Note: the PDK is modified. The flow below ran on ASAP7 with modified .lib files, in which the cells' delays, pin capacitances and power were randomly rescaled. The results are therefore not those of the original ASAP7. The other PDK files (.lef, .gds, wire RC) are unchanged.

**config.mk**
```make
export PLATFORM = asap7
export DESIGN_NAME = seq_shift_unit
export DESIGN_NICKNAME = d
export VERILOG_FILES = /design/src/rtl/seq_shift_unit.sv
export SDC_FILE = /design/constraint.sdc
export NUM_CORES = 1
export LEC_CHECK = 0
export BC_NLDM_LIB_FILES = /design/modified/asap7sc7p5t_AO_RVT_FF_nldm_211120.lib /design/modified/asap7sc7p5t_INVBUF_RVT_FF_nldm_220122.lib /design/modified/asap7sc7p5t_OA_RVT_FF_nldm_211120.lib /design/modified/asap7sc7p5t_SIMPLE_RVT_FF_nldm_211120.lib /design/modified/asap7sc7p5t_SEQ_RVT_FF_nldm_220123.lib
export BUFFER_PORTS_ARGS = -buffer_cell BUFx2_ASAP7_75t_R
export CAP_MARGIN = 20
export CORE_ASPECT_RATIO = 1.5
export CORE_MARGIN = 0.75
export CORE_UTILIZATION = 48
export CORNER = BC
export CTS_BUF_LIST = BUFx16f_ASAP7_75t_R
export CTS_CLUSTER_SIZE = 25
export DETAILED_ROUTE_END_ITERATION = 8
export PLACE_DENSITY = 0.75
export SYNTH_ARGS = -nofsm -noshare
export SYNTH_HDL_FRONTEND = slang
export SYNTH_SLANG_ARGS = --single-unit
```
**constraint.sdc**
```tcl
# times in ps, capacitances in fF
create_clock -name clk -period 379 [get_ports clk]
set_clock_uncertainty 20 [all_clocks]
set_input_delay 75.8 -clock clk [delete_from_list [all_inputs] [get_ports clk]]
set_output_delay 75.8 -clock clk [all_outputs]
set_load 3 [all_outputs]
```
**src/rtl/seq_shift_unit.sv**
```systemverilog
// Multi-cycle shifter/rotator with valid/ready handshakes on both sides.
// Each SHIFT cycle moves the operand by at most STEP bits until the requested distance is consumed.
module seq_shift_unit #(
    parameter int WIDTH = 16,
    parameter int STEP  = 1,
    parameter int SW_W  = $clog2(WIDTH)
) (
    input  logic             clk,
    input  logic             reset,
    input  logic             in_valid,
    output logic             in_ready,
    input  logic [WIDTH-1:0] in_a,
    input  logic [SW_W-1:0]  in_shamt,
    input  logic [2:0]       in_op,
    output logic             out_valid,
    input  logic             out_ready,
    output logic [WIDTH-1:0] out_y,
    output logic             out_err,
    output logic             busy
);
    typedef enum logic [1:0] {IDLE, SHIFT, DONE} state_t;

    localparam logic [2:0] OP_SLL  = 3'b000;
    localparam logic [2:0] OP_SRL  = 3'b001;
    localparam logic [2:0] OP_PASS = 3'b010;
    localparam logic [2:0] OP_SRA  = 3'b011;
    localparam logic [2:0] OP_ROL  = 3'b100;
    localparam logic [2:0] OP_ROR  = 3'b101;

    // One extra bit so STEP == WIDTH is representable in the comparison.
    localparam logic [SW_W:0] STEP_W = (SW_W+1)'(STEP);

    state_t           state_reg;
    logic [WIDTH-1:0] data_reg;
    logic [2:0]       op_reg;
    logic [SW_W-1:0]  rem_reg;
    logic             err_reg;
    logic             in_ready_reg;
    logic             out_valid_reg;
    logic             busy_reg;

    logic [SW_W:0]    step_amt;
    logic [SW_W-1:0]  s_amt;
    logic [SW_W-1:0]  rem_next;
    logic [WIDTH-1:0] rol_bits;
    logic [WIDTH-1:0] ror_bits;
    logic [WIDTH-1:0] step_next;

    always_comb begin
        step_amt = ({1'b0, rem_reg} > STEP_W) ? STEP_W : {1'b0, rem_reg};
        s_amt    = step_amt[SW_W-1:0];
        rem_next = rem_reg - s_amt;
    end

    // Rotations index modulo WIDTH, which the SW_W-bit wraparound gives for free.
    genvar gi;
    generate
        for (gi = 0; gi < WIDTH; gi++) begin : g_rot
            assign rol_bits[gi] = data_reg[SW_W'(gi) - s_amt];
            assign ror_bits[gi] = data_reg[SW_W'(gi) + s_amt];
        end
    endgenerate

    always_comb begin
        step_next = data_reg;
        case (op_reg)
            OP_SLL:  step_next = data_reg << s_amt;
            OP_SRL:  step_next = data_reg >> s_amt;
            OP_SRA:  step_next = $unsigned($signed(data_reg) >>> s_amt);
            OP_ROL:  step_next = rol_bits;
            OP_ROR:  step_next = ror_bits;
            default: step_next = data_reg;
        endcase
    end

    always_ff @(posedge clk) begin
        if (reset) begin
            state_reg     <= IDLE;
            data_reg      <= '0;
            op_reg        <= OP_SLL;
            rem_reg       <= '0;
            err_reg       <= 1'b0;
            in_ready_reg  <= 1'b1;
            out_valid_reg <= 1'b0;
            busy_reg      <= 1'b0;
        end else begin
            case (state_reg)
                IDLE: begin
                    if (in_valid) begin
                        data_reg     <= in_a;
                        op_reg       <= in_op;
                        err_reg      <= in_op[2] & in_op[1];
                        in_ready_reg <= 1'b0;
                        busy_reg     <= 1'b1;
                        if (in_shamt == '0 || in_op == OP_PASS || (in_op[2] & in_op[1])) begin
                            rem_reg       <= '0;
                            state_reg     <= DONE;
                            out_valid_reg <= 1'b1;
                        end else begin
                            rem_reg   <= in_shamt;
                            state_reg <= SHIFT;
                        end
                    end
                end
                SHIFT: begin
                    data_reg <= step_next;
                    rem_reg  <= rem_next;
                    if (rem_next == '0) begin
                        state_reg     <= DONE;
                        out_valid_reg <= 1'b1;
                    end
                end
                DONE: begin
                    if (out_ready) begin
                        state_reg     <= IDLE;
                        out_valid_reg <= 1'b0;
                        busy_reg      <= 1'b0;
                        in_ready_reg  <= 1'b1;
                    end
                end
                default: begin
                    state_reg     <= IDLE;
                    in_ready_reg  <= 1'b1;
                    out_valid_reg <= 1'b0;
                    busy_reg      <= 1'b0;
                end
            endcase
        end
    end

    assign in_ready  = in_ready_reg;
    assign out_valid = out_valid_reg;
    assign busy      = busy_reg;
    assign out_y     = data_reg;
    assign out_err   = err_reg;
endmodule

```
**asap7_excerpts/config.mk**
```make
# Some lines of asap7/config.mk
# The design's config.mk overrides what is set with ?=.
export DONT_USE_CELLS          = *x1p*_ASAP7* *xp*_ASAP7*
export DONT_USE_CELLS          += SDF* ICG*
export IO_PLACER_H             ?= M4
export IO_PLACER_V             ?= M5
export MIN_ROUTING_LAYER       ?= M2
export MIN_CLK_ROUTING_LAYER   ?= M4
export MAX_ROUTING_LAYER       ?= M7
```
**asap7_excerpts/tech.lef**
```lef
# Some lines of asap7/lef/asap7_tech_1x_201209.lef
LAYER M1
  TYPE ROUTING ;
  DIRECTION VERTICAL ;
  PITCH 0.036 ;
  WIDTH 0.018 ;
END M1
LAYER M2
  TYPE ROUTING ;
  DIRECTION HORIZONTAL ;
  WIDTH 0.018 ;
  PITCH 0.045 0.036 ;
END M2
LAYER M3
  TYPE ROUTING ;
  DIRECTION VERTICAL ;
  PITCH 0.036 ;
  WIDTH 0.018 ;
END M3
LAYER M4
  TYPE ROUTING ;
  DIRECTION HORIZONTAL ;
  PITCH 0.048 ;
  WIDTH 0.024 ;
END M4
LAYER M5
  TYPE ROUTING ;
  DIRECTION VERTICAL ;
  PITCH 0.048 ;
  WIDTH 0.024 ;
END M5
LAYER M6
  TYPE ROUTING ;
  DIRECTION HORIZONTAL ;
  PITCH 0.064 ;
  WIDTH 0.032 ;
END M6
LAYER M7
  TYPE ROUTING ;
  DIRECTION VERTICAL ;
  PITCH 0.064 ;
  WIDTH 0.032 ;
  TYPE ROUTING ;
  DIRECTION VERTICAL ;
END M7
# Some lines of asap7/lef/asap7sc7p5t_28_R_1x_220121a.lef
SITE asap7sc7p5t
  CLASS CORE ;
  SIZE 0.054 BY 0.270 ;
END asap7sc7p5t
```
**asap7_excerpts/setRC.tcl**
```tcl
# Some lines of asap7/setRC.tcl
# kohm/um and fF/um, for estimates until the routed wires are extracted.
set_layer_rc -layer M2 -resistance 4.62311E-02 -capacitance 1.84542E-01
set_layer_rc -layer M3 -resistance 3.63251E-02 -capacitance 1.53955E-01
set_layer_rc -layer M4 -resistance 2.03083E-02 -capacitance 1.89434E-01
set_layer_rc -layer M5 -resistance 1.93005E-02 -capacitance 1.71593E-01
set_layer_rc -layer M6 -resistance 1.18619E-02 -capacitance 1.76146E-01
set_layer_rc -layer M7 -resistance 1.25311E-02 -capacitance 1.47030E-01
set_wire_rc -signal -resistance 3.23151E-02 -capacitance 1.73323E-01
set_wire_rc -clock -resistance 5.13971E-02 -capacitance 1.44549E-01
```
**asap7_excerpts/modified/cells.lib**
```liberty
/* modified .lib: these are not the original PDK's values */
/* An excerpt, not the whole library; the values are the modified ones that the flow read. It holds,
   for a selection of cell families, the type with the most total area after synthesis of the first
   run. It also covers part of the worst setup path after layout of the first run. Delay tables are
   given for some arcs of that path, cut to the rows and columns near its slews and loads. Of an
   arc's conditions, only those that set its delay on the path are kept. Further tables are
   examples, with their first few index points only. Units and nominal conditions, the same in each
   file, are given once. Everything else is left out. */
/* /design/modified/asap7sc7p5t_AO_RVT_FF_nldm_211120.lib (modified) */
library (asap7sc7p5t_AO_RVT_FF_nldm_211120) {
  delay_model : table_lookup;
  capacitive_load_unit (1,ff);
  leakage_power_unit : "1pW";
  time_unit : "1ps";
  voltage_unit : "1V";
  nom_voltage : 0.77;
  lu_table_template (delay_template_7x7_x1) {
    variable_1 : input_net_transition;
    variable_2 : total_output_net_capacitance;
  }
  cell (AO221x1_ASAP7_75t_R) {
    area : 0.1458;
    leakage_power () {
      value : 125.767;
    }
    pin (Y) {
      direction : output;
      function : "(A1 * A2) + (B1 * B2) + (C)";
      timing () {
        related_pin : "A1";
        timing_sense : positive_unate;
        timing_type : combinational;
        cell_rise (delay_template_7x7_x1) {
          index_1 ("5, 10, 20");
          index_2 ("0.72, 1.44, 2.88");
          values ( \
            "25.0682, 28.2852, 33.8136", \
            "26.7537, 29.975, 35.5198", \
            "30.5762, 33.785, 39.311" \
          );
        }
      }
    }
    pin (A1) {
      direction : input;
      capacitance : 0.477202;
    }
    pin (A2) {
      direction : input;
      capacitance : 0.446093;
    }
    pin (B1) {
      direction : input;
      capacitance : 0.519096;
    }
    pin (B2) {
      direction : input;
      capacitance : 0.489203;
    }
    pin (C) {
      direction : input;
      capacitance : 0.486315;
    }
  }
}
/* /design/modified/asap7sc7p5t_INVBUF_RVT_FF_nldm_220122.lib (modified) */
library (asap7sc7p5t_INVBUF_RVT_FF_nldm_211120) {
  lu_table_template (delay_template_7x7_x1) {
    variable_1 : input_net_transition;
    variable_2 : total_output_net_capacitance;
  }
  cell (BUFx2_ASAP7_75t_R) {
    area : 0.0729;
    leakage_power () {
      value : 107.853;
    }
    pin (Y) {
      direction : output;
      function : "A";
      timing () {
        related_pin : "A";
        timing_sense : positive_unate;
        timing_type : combinational;
        cell_rise (delay_template_7x7_x1) {
          index_1 ("5, 10");
          index_2 ("1.44, 2.88, 5.76");
          values ( \
            "13.4747, 15.9031, 20.2092", \
            "15.0938, 17.516, 21.8248" \
          );
        }
      }
    }
    pin (A) {
      direction : input;
      capacitance : 0.582812;
    }
  }
  cell (INVx1_ASAP7_75t_R) {
    area : 0.04374;
    leakage_power () {
      value : 30.9854;
    }
    pin (Y) {
      direction : output;
      function : "!A";
    }
    pin (A) {
      direction : input;
      capacitance : 0.683716;
    }
  }
  cell (INVx6_ASAP7_75t_R) {
    area : 0.11664;
    pin (Y) {
      direction : output;
      function : "!A";
      timing () {
        related_pin : "A";
        timing_sense : negative_unate;
        timing_type : combinational;
        cell_rise (delay_template_7x7_x1) {
          index_1 ("40, 80");
          index_2 ("5.76, 11.52");
          values ( \
            "18.7796, 25.9629", \
            "25.1547, 34.7978" \
          );
        }
      }
    }
    pin (A) {
      direction : input;
      capacitance : 3.86653;
    }
  }
}
/* /design/modified/asap7sc7p5t_OA_RVT_FF_nldm_211120.lib (modified) */
library (asap7sc7p5t_OA_RVT_FF_nldm_211120) {
  lu_table_template (delay_template_7x7_x1) {
    variable_1 : input_net_transition;
    variable_2 : total_output_net_capacitance;
  }
  power_lut_template (power_template_7x7_x1) {
    variable_1 : input_transition_time;
    variable_2 : total_output_net_capacitance;
  }
  cell (OA21x2_ASAP7_75t_R) {
    area : 0.10206;
    leakage_power () {
      value : 131.416;
    }
    pin (Y) {
      direction : output;
      function : "(A1 * B) + (A2 * B)";
      timing () {
        related_pin : "A1";
        timing_sense : positive_unate;
        timing_type : combinational;
        cell_rise (delay_template_7x7_x1) {
          index_1 ("20, 40");
          index_2 ("1.44, 2.88, 5.76");
          values ( \
            "26.9093, 30.2962, 36.1401", \
            "32.4615, 35.9332, 41.8467" \
          );
        }
      }
      internal_power () {
        related_pin : "B";
        when : "(!A1 * A2)";
        rise_power (power_template_7x7_x1) {
          index_1 ("5, 10, 20");
          index_2 ("1.44, 2.88, 5.76");
          values ( \
            "0.150348, 0.157306, 0.165059", \
            "0.146263, 0.152759, 0.160924", \
            "0.142969, 0.147618, 0.150481" \
          );
        }
      }
    }
    pin (A1) {
      direction : input;
      capacitance : 0.60599;
    }
    pin (A2) {
      direction : input;
      capacitance : 0.63552;
    }
    pin (B) {
      direction : input;
      capacitance : 0.623595;
    }
  }
  cell (OAI22x1_ASAP7_75t_R) {
    area : 0.1458;
    pin (Y) {
      direction : output;
      function : "(!A1 * !A2) + (!B1 * !B2)";
      timing () {
        related_pin : "B2";
        timing_sense : negative_unate;
        timing_type : combinational;
        when : "(A1 * A2 * !B1)";
        cell_rise (delay_template_7x7_x1) {
          index_1 ("80, 160, 320");
          index_2 ("0.72, 1.44");
          values ( \
            "30.7955, 35.5779", \
            "41.8676, 47.8348", \
            "58.9904, 66.9185" \
          );
        }
      }
    }
    pin (A1) {
      direction : input;
      capacitance : 1.17369;
    }
    pin (A2) {
      direction : input;
      capacitance : 1.30849;
    }
    pin (B1) {
      direction : input;
      capacitance : 1.0823;
    }
    pin (B2) {
      direction : input;
      capacitance : 1.22427;
    }
  }
}
/* /design/modified/asap7sc7p5t_SIMPLE_RVT_FF_nldm_211120.lib (modified) */
library (asap7sc7p5t_SIMPLE_RVT_FF_nldm_250407) {
  lu_table_template (delay_template_7x7) {
    variable_1 : input_net_transition;
    variable_2 : total_output_net_capacitance;
  }
  power_lut_template (power_template_7x7) {
    variable_1 : input_transition_time;
    variable_2 : total_output_net_capacitance;
  }
  cell (AND2x2_ASAP7_75t_R) {
    area : 0.08748;
    cell_leakage_power : 129.773;
    leakage_power () {
      value : 129.773;
    }
    pin (Y) {
      direction : output;
      function : "(A * B)";
    }
    pin (A) {
      direction : input;
      capacitance : 0.548561;
    }
    pin (B) {
      direction : input;
      capacitance : 0.559701;
    }
  }
  cell (AND2x4_ASAP7_75t_R) {
    area : 0.1458;
    pin (Y) {
      direction : output;
      function : "(A * B)";
      timing () {
        related_pin : "A";
        timing_sense : positive_unate;
        timing_type : combinational;
        cell_rise (delay_template_7x7) {
          index_1 ("10, 20, 40");
          index_2 ("5.76, 11.52");
          values ( \
            "23.9806, 29.8485", \
            "26.3148, 32.2249", \
            "29.683, 35.6835" \
          );
        }
      }
    }
    pin (A) {
      direction : input;
      capacitance : 1.09444;
    }
    pin (B) {
      direction : input;
      capacitance : 1.05468;
    }
  }
  cell (NAND2x1_ASAP7_75t_R) {
    area : 0.08748;
    cell_leakage_power : 110.264;
    leakage_power () {
      value : 110.264;
    }
    pin (Y) {
      direction : output;
      function : "(!A) + (!B)";
      timing () {
        related_pin : "B";
        timing_sense : negative_unate;
        timing_type : combinational;
        cell_fall (delay_template_7x7) {
          index_1 ("5, 10, 20");
          index_2 ("5.76, 11.52, 23.04");
          values ( \
            "13.5529, 23.7547, 44.1474", \
            "14.8851, 25.1192, 45.4883", \
            "17.5783, 27.8169, 48.2148" \
          );
        }
      }
      internal_power () {
        related_pin : "B";
        rise_power (power_template_7x7) {
          index_1 ("5, 10, 20");
          index_2 ("0.72, 1.44, 2.88");
          values ( \
            "0.155395, 0.169897, 0.183166", \
            "0.14173, 0.154312, 0.168946", \
            "0.136898, 0.144425, 0.154523" \
          );
        }
      }
    }
    pin (A) {
      direction : input;
      capacitance : 1.03582;
    }
    pin (B) {
      direction : input;
      capacitance : 1.03733;
    }
  }
  cell (NOR2x1_ASAP7_75t_R) {
    area : 0.08748;
    cell_leakage_power : 43.1205;
    leakage_power () {
      value : 43.1205;
    }
    pin (Y) {
      direction : output;
      function : "(!A * !B)";
      timing () {
        related_pin : "A";
        timing_sense : negative_unate;
        timing_type : combinational;
        cell_rise (delay_template_7x7) {
          index_1 ("5, 10");
          index_2 ("0.72, 1.44, 2.88");
          values ( \
            "5.97205, 7.63477, 10.8868", \
            "7.04476, 8.76055, 12.0289" \
          );
        }
      }
    }
    pin (A) {
      direction : input;
      capacitance : 0.91513;
    }
    pin (B) {
      direction : input;
      capacitance : 0.92752;
    }
  }
  cell (OR3x1_ASAP7_75t_R) {
    area : 0.08748;
    cell_leakage_power : 137.605;
    leakage_power () {
      value : 137.605;
    }
    pin (Y) {
      direction : output;
      function : "(A) + (B) + (C)";
      timing () {
        related_pin : "A";
        timing_sense : positive_unate;
        timing_type : combinational;
        cell_rise (delay_template_7x7) {
          index_1 ("5, 10, 20");
          index_2 ("0.72, 1.44");
          values ( \
            "10.2851, 12.4281", \
            "11.734, 13.8797", \
            "13.713, 15.8896" \
          );
        }
      }
    }
    pin (A) {
      direction : input;
      capacitance : 0.581789;
    }
    pin (B) {
      direction : input;
      capacitance : 0.545736;
    }
    pin (C) {
      direction : input;
      capacitance : 0.575179;
    }
  }
}
/* /design/modified/asap7sc7p5t_SEQ_RVT_FF_nldm_220123.lib (modified) */
library (asap7sc7p5t_SEQ_RVT_FF_nldm_220123) {
  lu_table_template (delay_template_7x7) {
    variable_1 : input_net_transition;
    variable_2 : total_output_net_capacitance;
  }
  power_lut_template (passive_power_template_7x1) {
    variable_1 : input_transition_time;
  }
  cell (DFFHQNx1_ASAP7_75t_R) {
    area : 0.2916;
    leakage_power () {
      value : 182.345;
    }
    pin (QN) {
      direction : output;
      function : "IQN";
      timing () {
        related_pin : "CLK";
        timing_sense : non_unate;
        timing_type : rising_edge;
        cell_fall (delay_template_7x7) {
          index_1 ("5, 10, 20");
          index_2 ("5.76, 11.52");
          values ( \
            "64.0404, 82.8079", \
            "65.9816, 84.7305", \
            "69.4268, 88.2142" \
          );
        }
      }
    }
    pin (CLK) {
      direction : input;
      capacitance : 0.626412;
      internal_power () {
        when : "(!D * !QN)";
        fall_power (passive_power_template_7x1) {
          index_1 ("5, 10, 20");
          values ( \
            "0.46716, 0.463389, 0.460033" \
          );
        }
      }
    }
    pin (D) {
      direction : input;
      capacitance : 0.74562;
    }
    ff (IQN,IQNN) {
      clocked_on : "CLK";
      next_state : "!D";
    }
  }
}
```
Results with the modified .lib:
# After elaboration in Yosys (flattened, before gate mapping)

Cells that the tools add are included.
W data, S select, Z words.

Bits in registers: 29
Bits of input ports: 27
Output and inout bits: 20
Logic and storage cells: 189

$add $sub $neg: 32
Magnitude comparators: 33
Equality and inequality tests: 12
Shift-type cells: 3
Mux-type cells: 86
Bitwise gates (word level): 2
Reduce and logical (&&, ||, !) cells: 13

Operators by type and width:

| cell                  | count |
|---|---|
| $lt A4 B5 Y1 const B  | 32 |
| $bmux W1 S4           | 32 |
| $pmux W16 S5          | 1 |
| $mux W1               | 39 |
| $add A4 B4 Y4 const A | 8 |
| $pmux W16 S2          | 1 |
| $sub A4 B4 Y4 const A | 8 |
| $add A3 B4 Y4 const A | 4 |
| $mux W16              | 1 |
| $shl A16 B4 Y16       | 1 |
| $shr A16 B4 Y16       | 1 |
| $sshr A16 B4 Y16      | 1 |
| $sub A3 B4 Y4 const A | 4 |
| $mux W4               | 3 |
| $pmux W1 S3           | 3 |
| $reduce_and A3 Y1     | 3 |
| $add A2 B4 Y4 const A | 2 |
| $logic_not A4 Y1      | 2 |
| $mux W2               | 4 |
| $ne A2 B2 Y1 const B  | 4 |
| $pmux W4 S2           | 1 |
| $sub A1 B4 Y4 const A | 2 |
| $sub A2 B4 Y4 const A | 2 |
| $eq A3 B2 Y1 const B  | 2 |
| 17 further kinds      | 20 |

# Longest topological paths before layout

Gate-level depths: netlist of the first run.

Word-level depth: 7
Depth in mapped cells: 7
Gate-level depth less buffers: 5

# Worst setup path after synthesis of the first run

Ideal clock, no wire load.

Path type: reg2reg
Start: reg state_reg[0]
End: reg data_reg[11], in the netlist out_y[11]
Setup time: 14.2 ps
Arrival time: 219.8 ps
Required time: 344.8 ps
Path slack: 125.0 ps
Stages on the path, launching flop included: 8
Buffers on the path: 2
Clock period less this slack: 254.0 ps
Path through: DFFHQNx1 > INVx6 > OA21x2 > AND2x4 > AO21x1 > BUFx6f > BUFx12f > OAI22x1

Cells in the longest elaborated chain, start to end: 3
Elaborated cells between the ends (all ways): 7
Those cells by class: eq/ne (3); mux (1); reduce/logical (3)

Ends and longest elaborated chain:

| item                                                        | RTL line | RTL |
|---|---|---|
| from (decl)                                                 | 33       | `state_t state_reg;` |
| from (signal assigned)                                      | 78       | `state_reg <= IDLE;` |
| from (signal assigned)                                      | 97       | `state_reg <= DONE;` |
| from (signal assigned)                                      | 101      | `state_reg <= SHIFT;` |
| $eq A2 B1 Y1 or $logic_not A2 Y1 (tied branches)            | 87       | `case (state_reg)` |
| $ne A6 B6 Y1 (no source line), or another cell as far along | -        |  |
| $reduce_and A3 Y1 (no source line)                          | -        |  |
| to (signal assigned)                                        | 90       | `data_reg <= in_a;` |
| to (signal assigned)                                        | 106      | `data_reg <= step_next;` |
| to (decl)                                                   | 34       | `logic [WIDTH-1:0] data_reg;` |

Parallel ways exist; a longest one is shown, timed or not.
A chain may end at the register's enable or synchronous reset.

# Final worst setup path of the first run

Start: reg state_reg[0]
End: reg data_reg[6], in the netlist out_y[6]

The elaborated chain is that of the path after synthesis.

# The excerpt's cells in the synthesized netlist of the first run

Instances and area:

| cell                          | count | area (µm²) |
|---|---|---|
| DFFHQNx1                      | 29    | 8.456 |
| OA21x2                        | 33    | 3.368 |
| OAI22x1                       | 14    | 2.041 |
| NAND2x1                       | 23    | 2.012 |
| AO221x1                       | 13    | 1.895 |
| INVx1                         | 30    | 1.312 |
| AND2x2                        | 10    | 0.875 |
| BUFx2                         | 11    | 0.802 |
| OR3x1                         | 8     | 0.700 |
| NOR2x1                        | 3     | 0.262 |
| AND2x4                        | 1     | 0.146 |
| INVx6                         | 1     | 0.117 |
| types not in the excerpt (18) | 51    | 5.628 |
| total                         | 227   | 27.615 |

# Cell delays on the worst setup path of the routed design of the first run

With extracted wires. A load is pins plus wire; the timer also models wire resistance, so a delay can differ from the table's value at that load.

Path type: reg2reg
Launch clock arrival: 32.9 ps

Arc by arc:

| cell     | pins      | edges        | wire delay to the input (ps) | input slew (ps) | load capacitance (fF) | cell delay (ps) | output arrival (ps) |
|---|---|---|---|---|---|---|---|
| DFFHQNx1 | CLK -> QN | rise -> fall | 0.0                          | 8.2             | 7.82                  | 71.8            | 104.6 |
| INVx6    | A -> Y    | fall -> rise | 0.5                          | 63.2            | 6.34                  | 23.2            | 128.3 |
| OA21x2   | A1 -> Y   | rise -> rise | 0.3                          | 28.9            | 4.61                  | 36.2            | 164.8 |
| AND2x4   | A -> Y    | rise -> rise | 0.3                          | 26.0            | 5.83                  | 27.2            | 192.4 |
| NAND2x1  | B -> Y    | rise -> fall | 0.4                          | 17.8            | 19.74                 | 39.0            | 231.8 |
| OAI22x1  | B2 -> Y   | fall -> rise | 5.5                          | 95.2            | 0.86                  | 33.9            | 271.2 |

Arrival time: 271.3 ps
Required time: 374.9 ps
Path slack: 103.5 ps

Results with the modified .lib:
==> key figures, run 1 <==
Worst hold path
  • Hold Crit Start: out_y[13]
  • Tightest Hold Check Type: register to register
  • Hold endpoint: out_y[13]
  • Hold Path Stages: 1

Clock tree
  • CTS tree: done
  • H-tree depth: 2
  • Worst skew pair latency: 33 ps
  • CTS buffer count: 5
  • Post-CTS Resized: 0
  • Hold-fix buffers, CTS: 0
  • Post-CTS Setup Inserts: 0
  • CTS Buffer Depth: 2
  • Root buf cell: BUFx16f
  • Clk slew on worst S/H paths: 8 ps
  • Num Clock Sinks: 29

Logic synthesis
  • FF+latch count, synth: 29
  • Mapped Cells: 227
  • Syn Std Cell Area: 27.6 um2
  • Net Count, Synth: 254
  • Register area share after synthesis: 0.306
  • Avg Cell Area, Syn: 0.122 um2
  • Yosys warns: 1
  • Netlist cell types: 30

Worst setup path
  • Critical Path Slowest Stage Cell: DFFHQNx1
  • Max incr delay on CP: 72 ps
  • Data required time of the worst path: 375 ps
  • Critical path launch point type: register
  • Critical Path AT: 271 ps
  • Worst Setup End Kind: register
  • Worst r2r path cells: 5
  • Crit Path Max Fanout: 14
  • R2r setup slk: 104 ps
  • R2R Path Start: state_reg[0]
  • CP startpoint: state_reg[0]
  • Critical path cell sequence: INVx6 -> OA21x2 -> AND2x4 -> NAND2x1 -> OAI22x1
  • Critical path class: register to register
  • Reg-to-Reg End: out_y[6]

Global routing
  • Via count of the first global-routing pass: 2,160
  • Grt ovf: 0
  • Gr usage total: 0.0856
  • Largest net degree at the start of global routing: 21
  • First-pass GRT wire length: 893 um

Place
  • Hpwl dp: 415 um
  • Number of port buffers: 46
  • Setup WS pre-CTS: 103 ps
  • GPL Wtd Cong: 0.524

Routing
  • M3 wire length: 312 um
  • Number of DRC violations after detailed routing: 0
  • DRT Wirelength: 553 um
  • WL/cell: 1.64 um
  • Routed via count: 2,196
  • Starting DRC count in detailed routing: 30
  • Routed Antenna Nets: 0
  • Initial DRT Pass Iterations: 3
  • Wire length on M2: 185 um
  • M4 WL: 35 um
  • Drt via density: 6.50

Finish
  • Fin nets: 296
  • Synth-to-Final Area Change: 22.1%
  • Ratio of cells with drive above 1 in the final layout: 0.411
  • Leading cell types in the layout, fill and taps excluded: 46 x BUFx2, 33 x OA21x2, 31 x INVx1
  • N_diodes: 0
  • Max reg flops: 16
  • FILL cells: 337
  • Commonest non-fill, non-tap cell in the layout: BUFx2

Power and ir drop
  • Peak supply drop: 2.96 mV
  • Power per Cell Area: 11,800 nW/um2
  • Power Total: 398 uW
  • P_leak: 25.7 nW

Timing
  • Setup violators final: 0
  • Min Tclk post-route: 275 ps
  • Relative slew slack: 0.618
  • Final Hold Vio Count: 0
  • Setup TNS: 0 ps
  • Final Slew Violations: 0
  • Achievable Freq: 3630 MHz
  • Worst-Margin Slew: 122 ps
  • RSZ-0062 raised after global routing: false
  • Final WS setup: 104 ps
  • Fin crit share: 0.727

Floorplan
  • Die ar.: 83.0 um2
  • Die Height: 10.8 um
  • Die span in x: 7.69 um
  • Starting Density: 0.489
  • IO Count: 47
  • Core area: 56.5 um2
  • Num rows: 34

Status
  • Outcome: complete, no violations

Flow run
  • Max_cap viols: 0
cell usage after synthesis:
cell	instances	share of area
OA21x2	33	0.12
INVx1	30	0.048
DFFHQNx1	29	0.31
NAND2x1	23	0.073
OAI22x1	14	0.074
AO21x1	13	0.041
AO221x1	13	0.069
BUFx2	11	0.029
AND2x2	10	0.032
OR3x1	8	0.025
OA211x2	6	0.025
AND3x1	5	0.016
AO32x1	4	0.017
OAI21x1	4	0.017
OR4x1	4	0.015
AOI21x1	3	0.013
NOR2x1	3	0.0095
OR2x2	2	0.0063
AND2x4	1	0.0053
AND4x1	1	0.0037
AND4x2	1	0.0042
AND5x1	1	0.0042
AOI211x1	1	0.0063
AOI221x1	1	0.0074
BUFx12f	1	0.0095
BUFx3	1	0.0032
BUFx6f	1	0.0053
INVx6	1	0.0042
NAND3x1	1	0.0058
OR2x4	1	0.0042
how the worst max path moves through the flow:
stage | endpoint | slack, ps | cells past startpoint
finish | out_y[6] | 104 | 5
global route | out_y[7] | 96 | 5
CTS | out_y[6] | 106 | 5
detailed placement | out_y[11] | 103 | 4
global placement | out_y[11] | 108 | 4
floorplan | out_y[11] | 125 | 7
through the flow:
stage	instances	instance area [um2]	utilization	hold WS, ps
floorplan	227	27.6	-	28.0
global placement	330	31.9	0.565	30.4
detailed placement	330	31.9	0.565	30.9
CTS	338	33.7	0.596	31.1
global route	338	33.7	0.596	33.0
finish	338	33.7	0.596	30.8
power breakdown:
group	switching, mW	internal (mW)	leakage [nW]
Clock	0.0605	0.103	2.13
Combinational	0.0765	0.0527	17.9
Sequential	0.0172	0.0885	5.66
Total	0.154	0.244	25.7
critical path, delay by kind of cell, from the launching register on:
family | cells | cell delay (ps)
AOI/OAI and AO/OA | 2 | 70
buffers and inverters | 1 | 23
DFF | 1 | 72
and+or+nand+nor | 2 | 66
logic make-up (layout without fill, tap and decap cells):
| family | Yosys count | in the layout | synth area share |
|---|---|---|---|
| AOI/OAI and AO/OA | 92 | 92 | 0.391 |
| and+or+nand+nor | 61 | 61 | 0.204 |
| buffers and inverters | 45 | 88 | 0.0987 |
| DFF | 29 | 29 | 0.306 |
area by class of cell:
type,instances,area (um2),area share
sequential,29,8.46,0.251
timing repair buffer,49,3.62,0.107
inverter,31,1.43,0.0424
multi-input combinational,153,16.4,0.487
clock inverter,3,0.190,0.00562
tap,68,1.98,0.0588
clock buffer,5,1.60,0.0476
per-layer routing:
layer,share of wire,global-route usage,vias up
M1,-,-,897
M2,0.33,0.146,1159
M3,0.56,0.208,115
M4,0.063,0.0270,25
M5,0.034,0.0290,0
M6,0,0,0
M7,0,0,-
No activity file was read; power rests on OpenSTA's default activity.
==> run 2, diff against run 1 <==
--- a/config.mk
+++ b/config.mk
@@ -15,7 +15,7 @@
 export CTS_BUF_LIST = BUFx16f_ASAP7_75t_R
 export CTS_CLUSTER_SIZE = 25
 export DETAILED_ROUTE_END_ITERATION = 8
-export PLACE_DENSITY = 0.75
+export PLACE_DENSITY = 0.78
 export SYNTH_ARGS = -nofsm -noshare
 export SYNTH_HDL_FRONTEND = slang
 export SYNTH_SLANG_ARGS = --single-unit
==> constraint.sdc (replaced) <==
# times in ps, capacitances in fF
create_clock -name clk -period 240 [get_ports clk]
set_clock_uncertainty 20 [all_clocks]
set_input_delay 48 -clock clk [delete_from_list [all_inputs] [get_ports clk]]
set_output_delay 48 -clock clk [all_outputs]
set_load 3 [all_outputs]
Results with the modified .lib:
==> run 2 against run 1 <==
  * Non-clock buffer count increased by 17
  * Critical path depth is 2 higher
  * Via count rose by 2.1%
  * Final cell count grew 5.0%
  * Clock power increased by 53%
  * Fmax rose by 15%
  * Worst hold slack lost 24 ps
  * Power rose by 61%
  * Setup slack worse by 100 ps
  * Utilization grew 3.1 points
==> key figures, run 2 (synthesized netlist as in run 1, its figures left out) <==
Clock tree
  • CTS buffer count: 5 (unchanged)
  • CTS Buffer Depth: 2 (unchanged)
  • H-tree depth: 2 (unchanged)
  • Worst skew pair latency: 33 ps (about the same)
  • Root buf cell: BUFx16f
  • Num Clock Sinks: 29 (unchanged)
  • Clk slew on worst S/H paths: 8 ps (about the same)
  • CTS tree: done
  • Post-CTS Resized: 0 (unchanged)

Routing
  • Initial DRT Pass Iterations: 4 (+1)
  • DRT Wirelength: 571 um (+3.3%)
  • WL/cell: 1.61 um (-1.7%)
  • Routed via count: 2,242 (+2.1%)
  • Wire length on M2: 188 um (+1.6%)
  • M4 WL: 42 um (+20%)
  • Number of DRC violations after detailed routing: 0 (unchanged)
  • Drt via density: 6.32 (-2.8%)
  • Routed Antenna Nets: 0 (unchanged)
  • M3 wire length: 325 um (+4.2%)
  • Starting DRC count in detailed routing: 49 (+63%)
  • Top layer in use: M5

Global routing
  • First-pass GRT wire length: 912 um (+2.1%)
  • Via count of the first global-routing pass: 2,118 (-1.9%)
  • Grt ovf: 0 (unchanged)
  • Largest net degree at the start of global routing: 24 (+14%)
  • Gr usage total: 0.0894 (+0.00376)

Finish
  • Max reg flops: 16 (unchanged)
  • Fin nets: 313 (+5.7%)
  • FILL cells: 330 (-2.1%)
  • N_diodes: 0 (unchanged)
  • Non-filler cells, final: 355 (+5.0%)
  • Synth-to-Final Area Change: 28.4%
  • Reg area: 8.47 um2 (+0.17%)
  • Ratio of cells with drive above 1 in the final layout: 0.443 (+0.0314)
  • Commonest non-fill, non-tap cell in the layout: BUFx2
  • Area of the multi-input gates: 16.5 um2 (+0.35%)
  • Leading cell types in the layout, fill and taps excluded: 46 x BUFx2, 33 x INVx1, 33 x OA21x2
  • Post-route cell area: 35.4 um2 (+5.1%)

Worst setup path
  • Reg-to-Reg End: out_y[12]
  • Data required time of the worst path: 236 ps (-139 ps)
  • Critical Path Slowest Stage Cell: DFFHQNx2
  • Critical path cell sequence: INVx6 -> OA21x2 -> AND2x4 -> BUFx3 -> NAND2x1 -> BUFx6f -> OAI22x1
  • Worst r2r path cells: 7 (+2)
  • R2R Path Start: state_reg[0]
  • Crit Path Max Fanout: 14 (unchanged)
  • Critical Path AT: 235 ps (-36 ps)
  • Worst Setup End Kind: register
  • Worst Path Buf+Inv: 3 (+2)
  • Max incr delay on CP: 64 ps (-8 ps)
  • Crit-path leading delay family: flip-flops
  • Critical path launch point type: register
  • Critical path class: register to register
  • R2r setup slk: 1 ps (-102 ps)

Worst hold path
  • Hold Path Stages: 2 (+1)
  • Hold endpoint: state_reg[1]
  • Hold Crit Start: reset
  • Tightest Hold Check Type: primary input to register

Place
  • Hpwl dp: 454 um (+9.4%)
  • Dpl cell area: 33.6 um2 (+5.3%)
  • Placed insts: 346 (+4.8%)
  • GPL Wtd Cong: 0.563 (+7.4%)
  • Number of port buffers: 46 (unchanged)

Power and ir drop
  • P_leak: 28.3 nW (+10%)
  • Peak supply drop: 4.93 mV (+66%)
  • Power Total: 640 uW (+61%)
  • Power per Cell Area: 18,100 nW/um2 (+53%)

Timing
  • Setup violators final: 0 (unchanged)
  • Worst-Margin Slew: 55.1 ps (-67.0 ps)
  • Min Tclk post-route: 239 ps (-36.8 ps)
  • Fin crit share: 0.994 (+0.268)
  • Relative slew slack: 0.828 (+0.209)
  • Final Slew Violations: 0 (unchanged)
  • RSZ-0062 raised after global routing: false
  • Final Hold Vio Count: 0 (unchanged)
  • Fin Hold WS: 7.21 ps (-23.6 ps)
  • Achievable Freq: 4190 MHz (+15%)

Floorplan
  • Starting Density: 0.489 (unchanged)
  • IO Count: 47 (unchanged)
  • Num rows: 34 (unchanged)
  • Die Height: 10.8 um (unchanged)
  • Die ar.: 83.0 um2 (unchanged)
  • Core area: 56.5 um2 (unchanged)
  • Die span in x: 7.69 um (unchanged)

Status
  • Outcome: complete, no violations

Flow run
  • Max_cap viols: 0 (unchanged)
run 2: cell count changes in the layout (fill, tap and decap cells not counted), sizes merged:
cell  before  now
BUF       54   71
run 2: repair_timing:
action | in CTS | in global routing
endpoints found under the hold margin | 0 | 0
setup buffers | 0 | 1
hold buffers | 0 | 0
setup endpoints to repair | 0 | 9
run 2: metal layers:
metal | track usage | vias to the layer above
M1 | - | 931
M2 | 0.158 | 1191
M3 | 0.211 | 99
M4 | 0.0306 | 21
M5 | 0.0290 | 0
M6 | 0 | 0
M7 | 0 | -
run 2: stage by stage:
stage               utilization  setup TNS, ps  setup slack [ps]
detailed placement        0.595              0              5.70
global route              0.627              0             0.152
finish                    0.627              0              1.35
global placement          0.595              0              8.64
floorplan                     -          -59.9             -6.36
CTS                       0.626              0              2.45
run 2: cell type report:
| class | instances | area share |
|---|---|---|
| clock buffers | 5 | 0.0452 |
| clock inverters | 3 | 0.00370 |
| inverters | 31 | 0.0403 |
| multi-input cells | 153 | 0.465 |
| flip-flops and latches | 29 | 0.239 |
| well taps | 68 | 0.0559 |
| repair buffers | 66 | 0.151 |
run 2: power by group:
part	total [mW]	internal (mW)	switching, mW
Combinational	0.227	0.0984	0.128
Clock	0.249	0.161	0.0886
Sequential	0.164	0.140	0.0245
Total	0.640	0.399	0.241
run 2: how the worst max path moves through the flow:
| stage | from | to | slack [ps] | cells past startpoint |
|---|---|---|---|---|
| 3_3_place_gp | rem_reg[2] | out_y[14] | 9 | 5 |
| 6_report | state_reg[0] | out_y[12] | 1 | 7 |
| 4_1_cts | state_reg[0] | out_y[13] | 2 | 7 |
| 5_1_grt | op_reg[1] | out_y[13] | 0.2 | 6 |
| 3_5_place_dp | state_reg[0] | out_y[11] | 6 | 7 |
| 2_1_floorplan | state_reg[0] | out_y[11] | -6 | 7 |
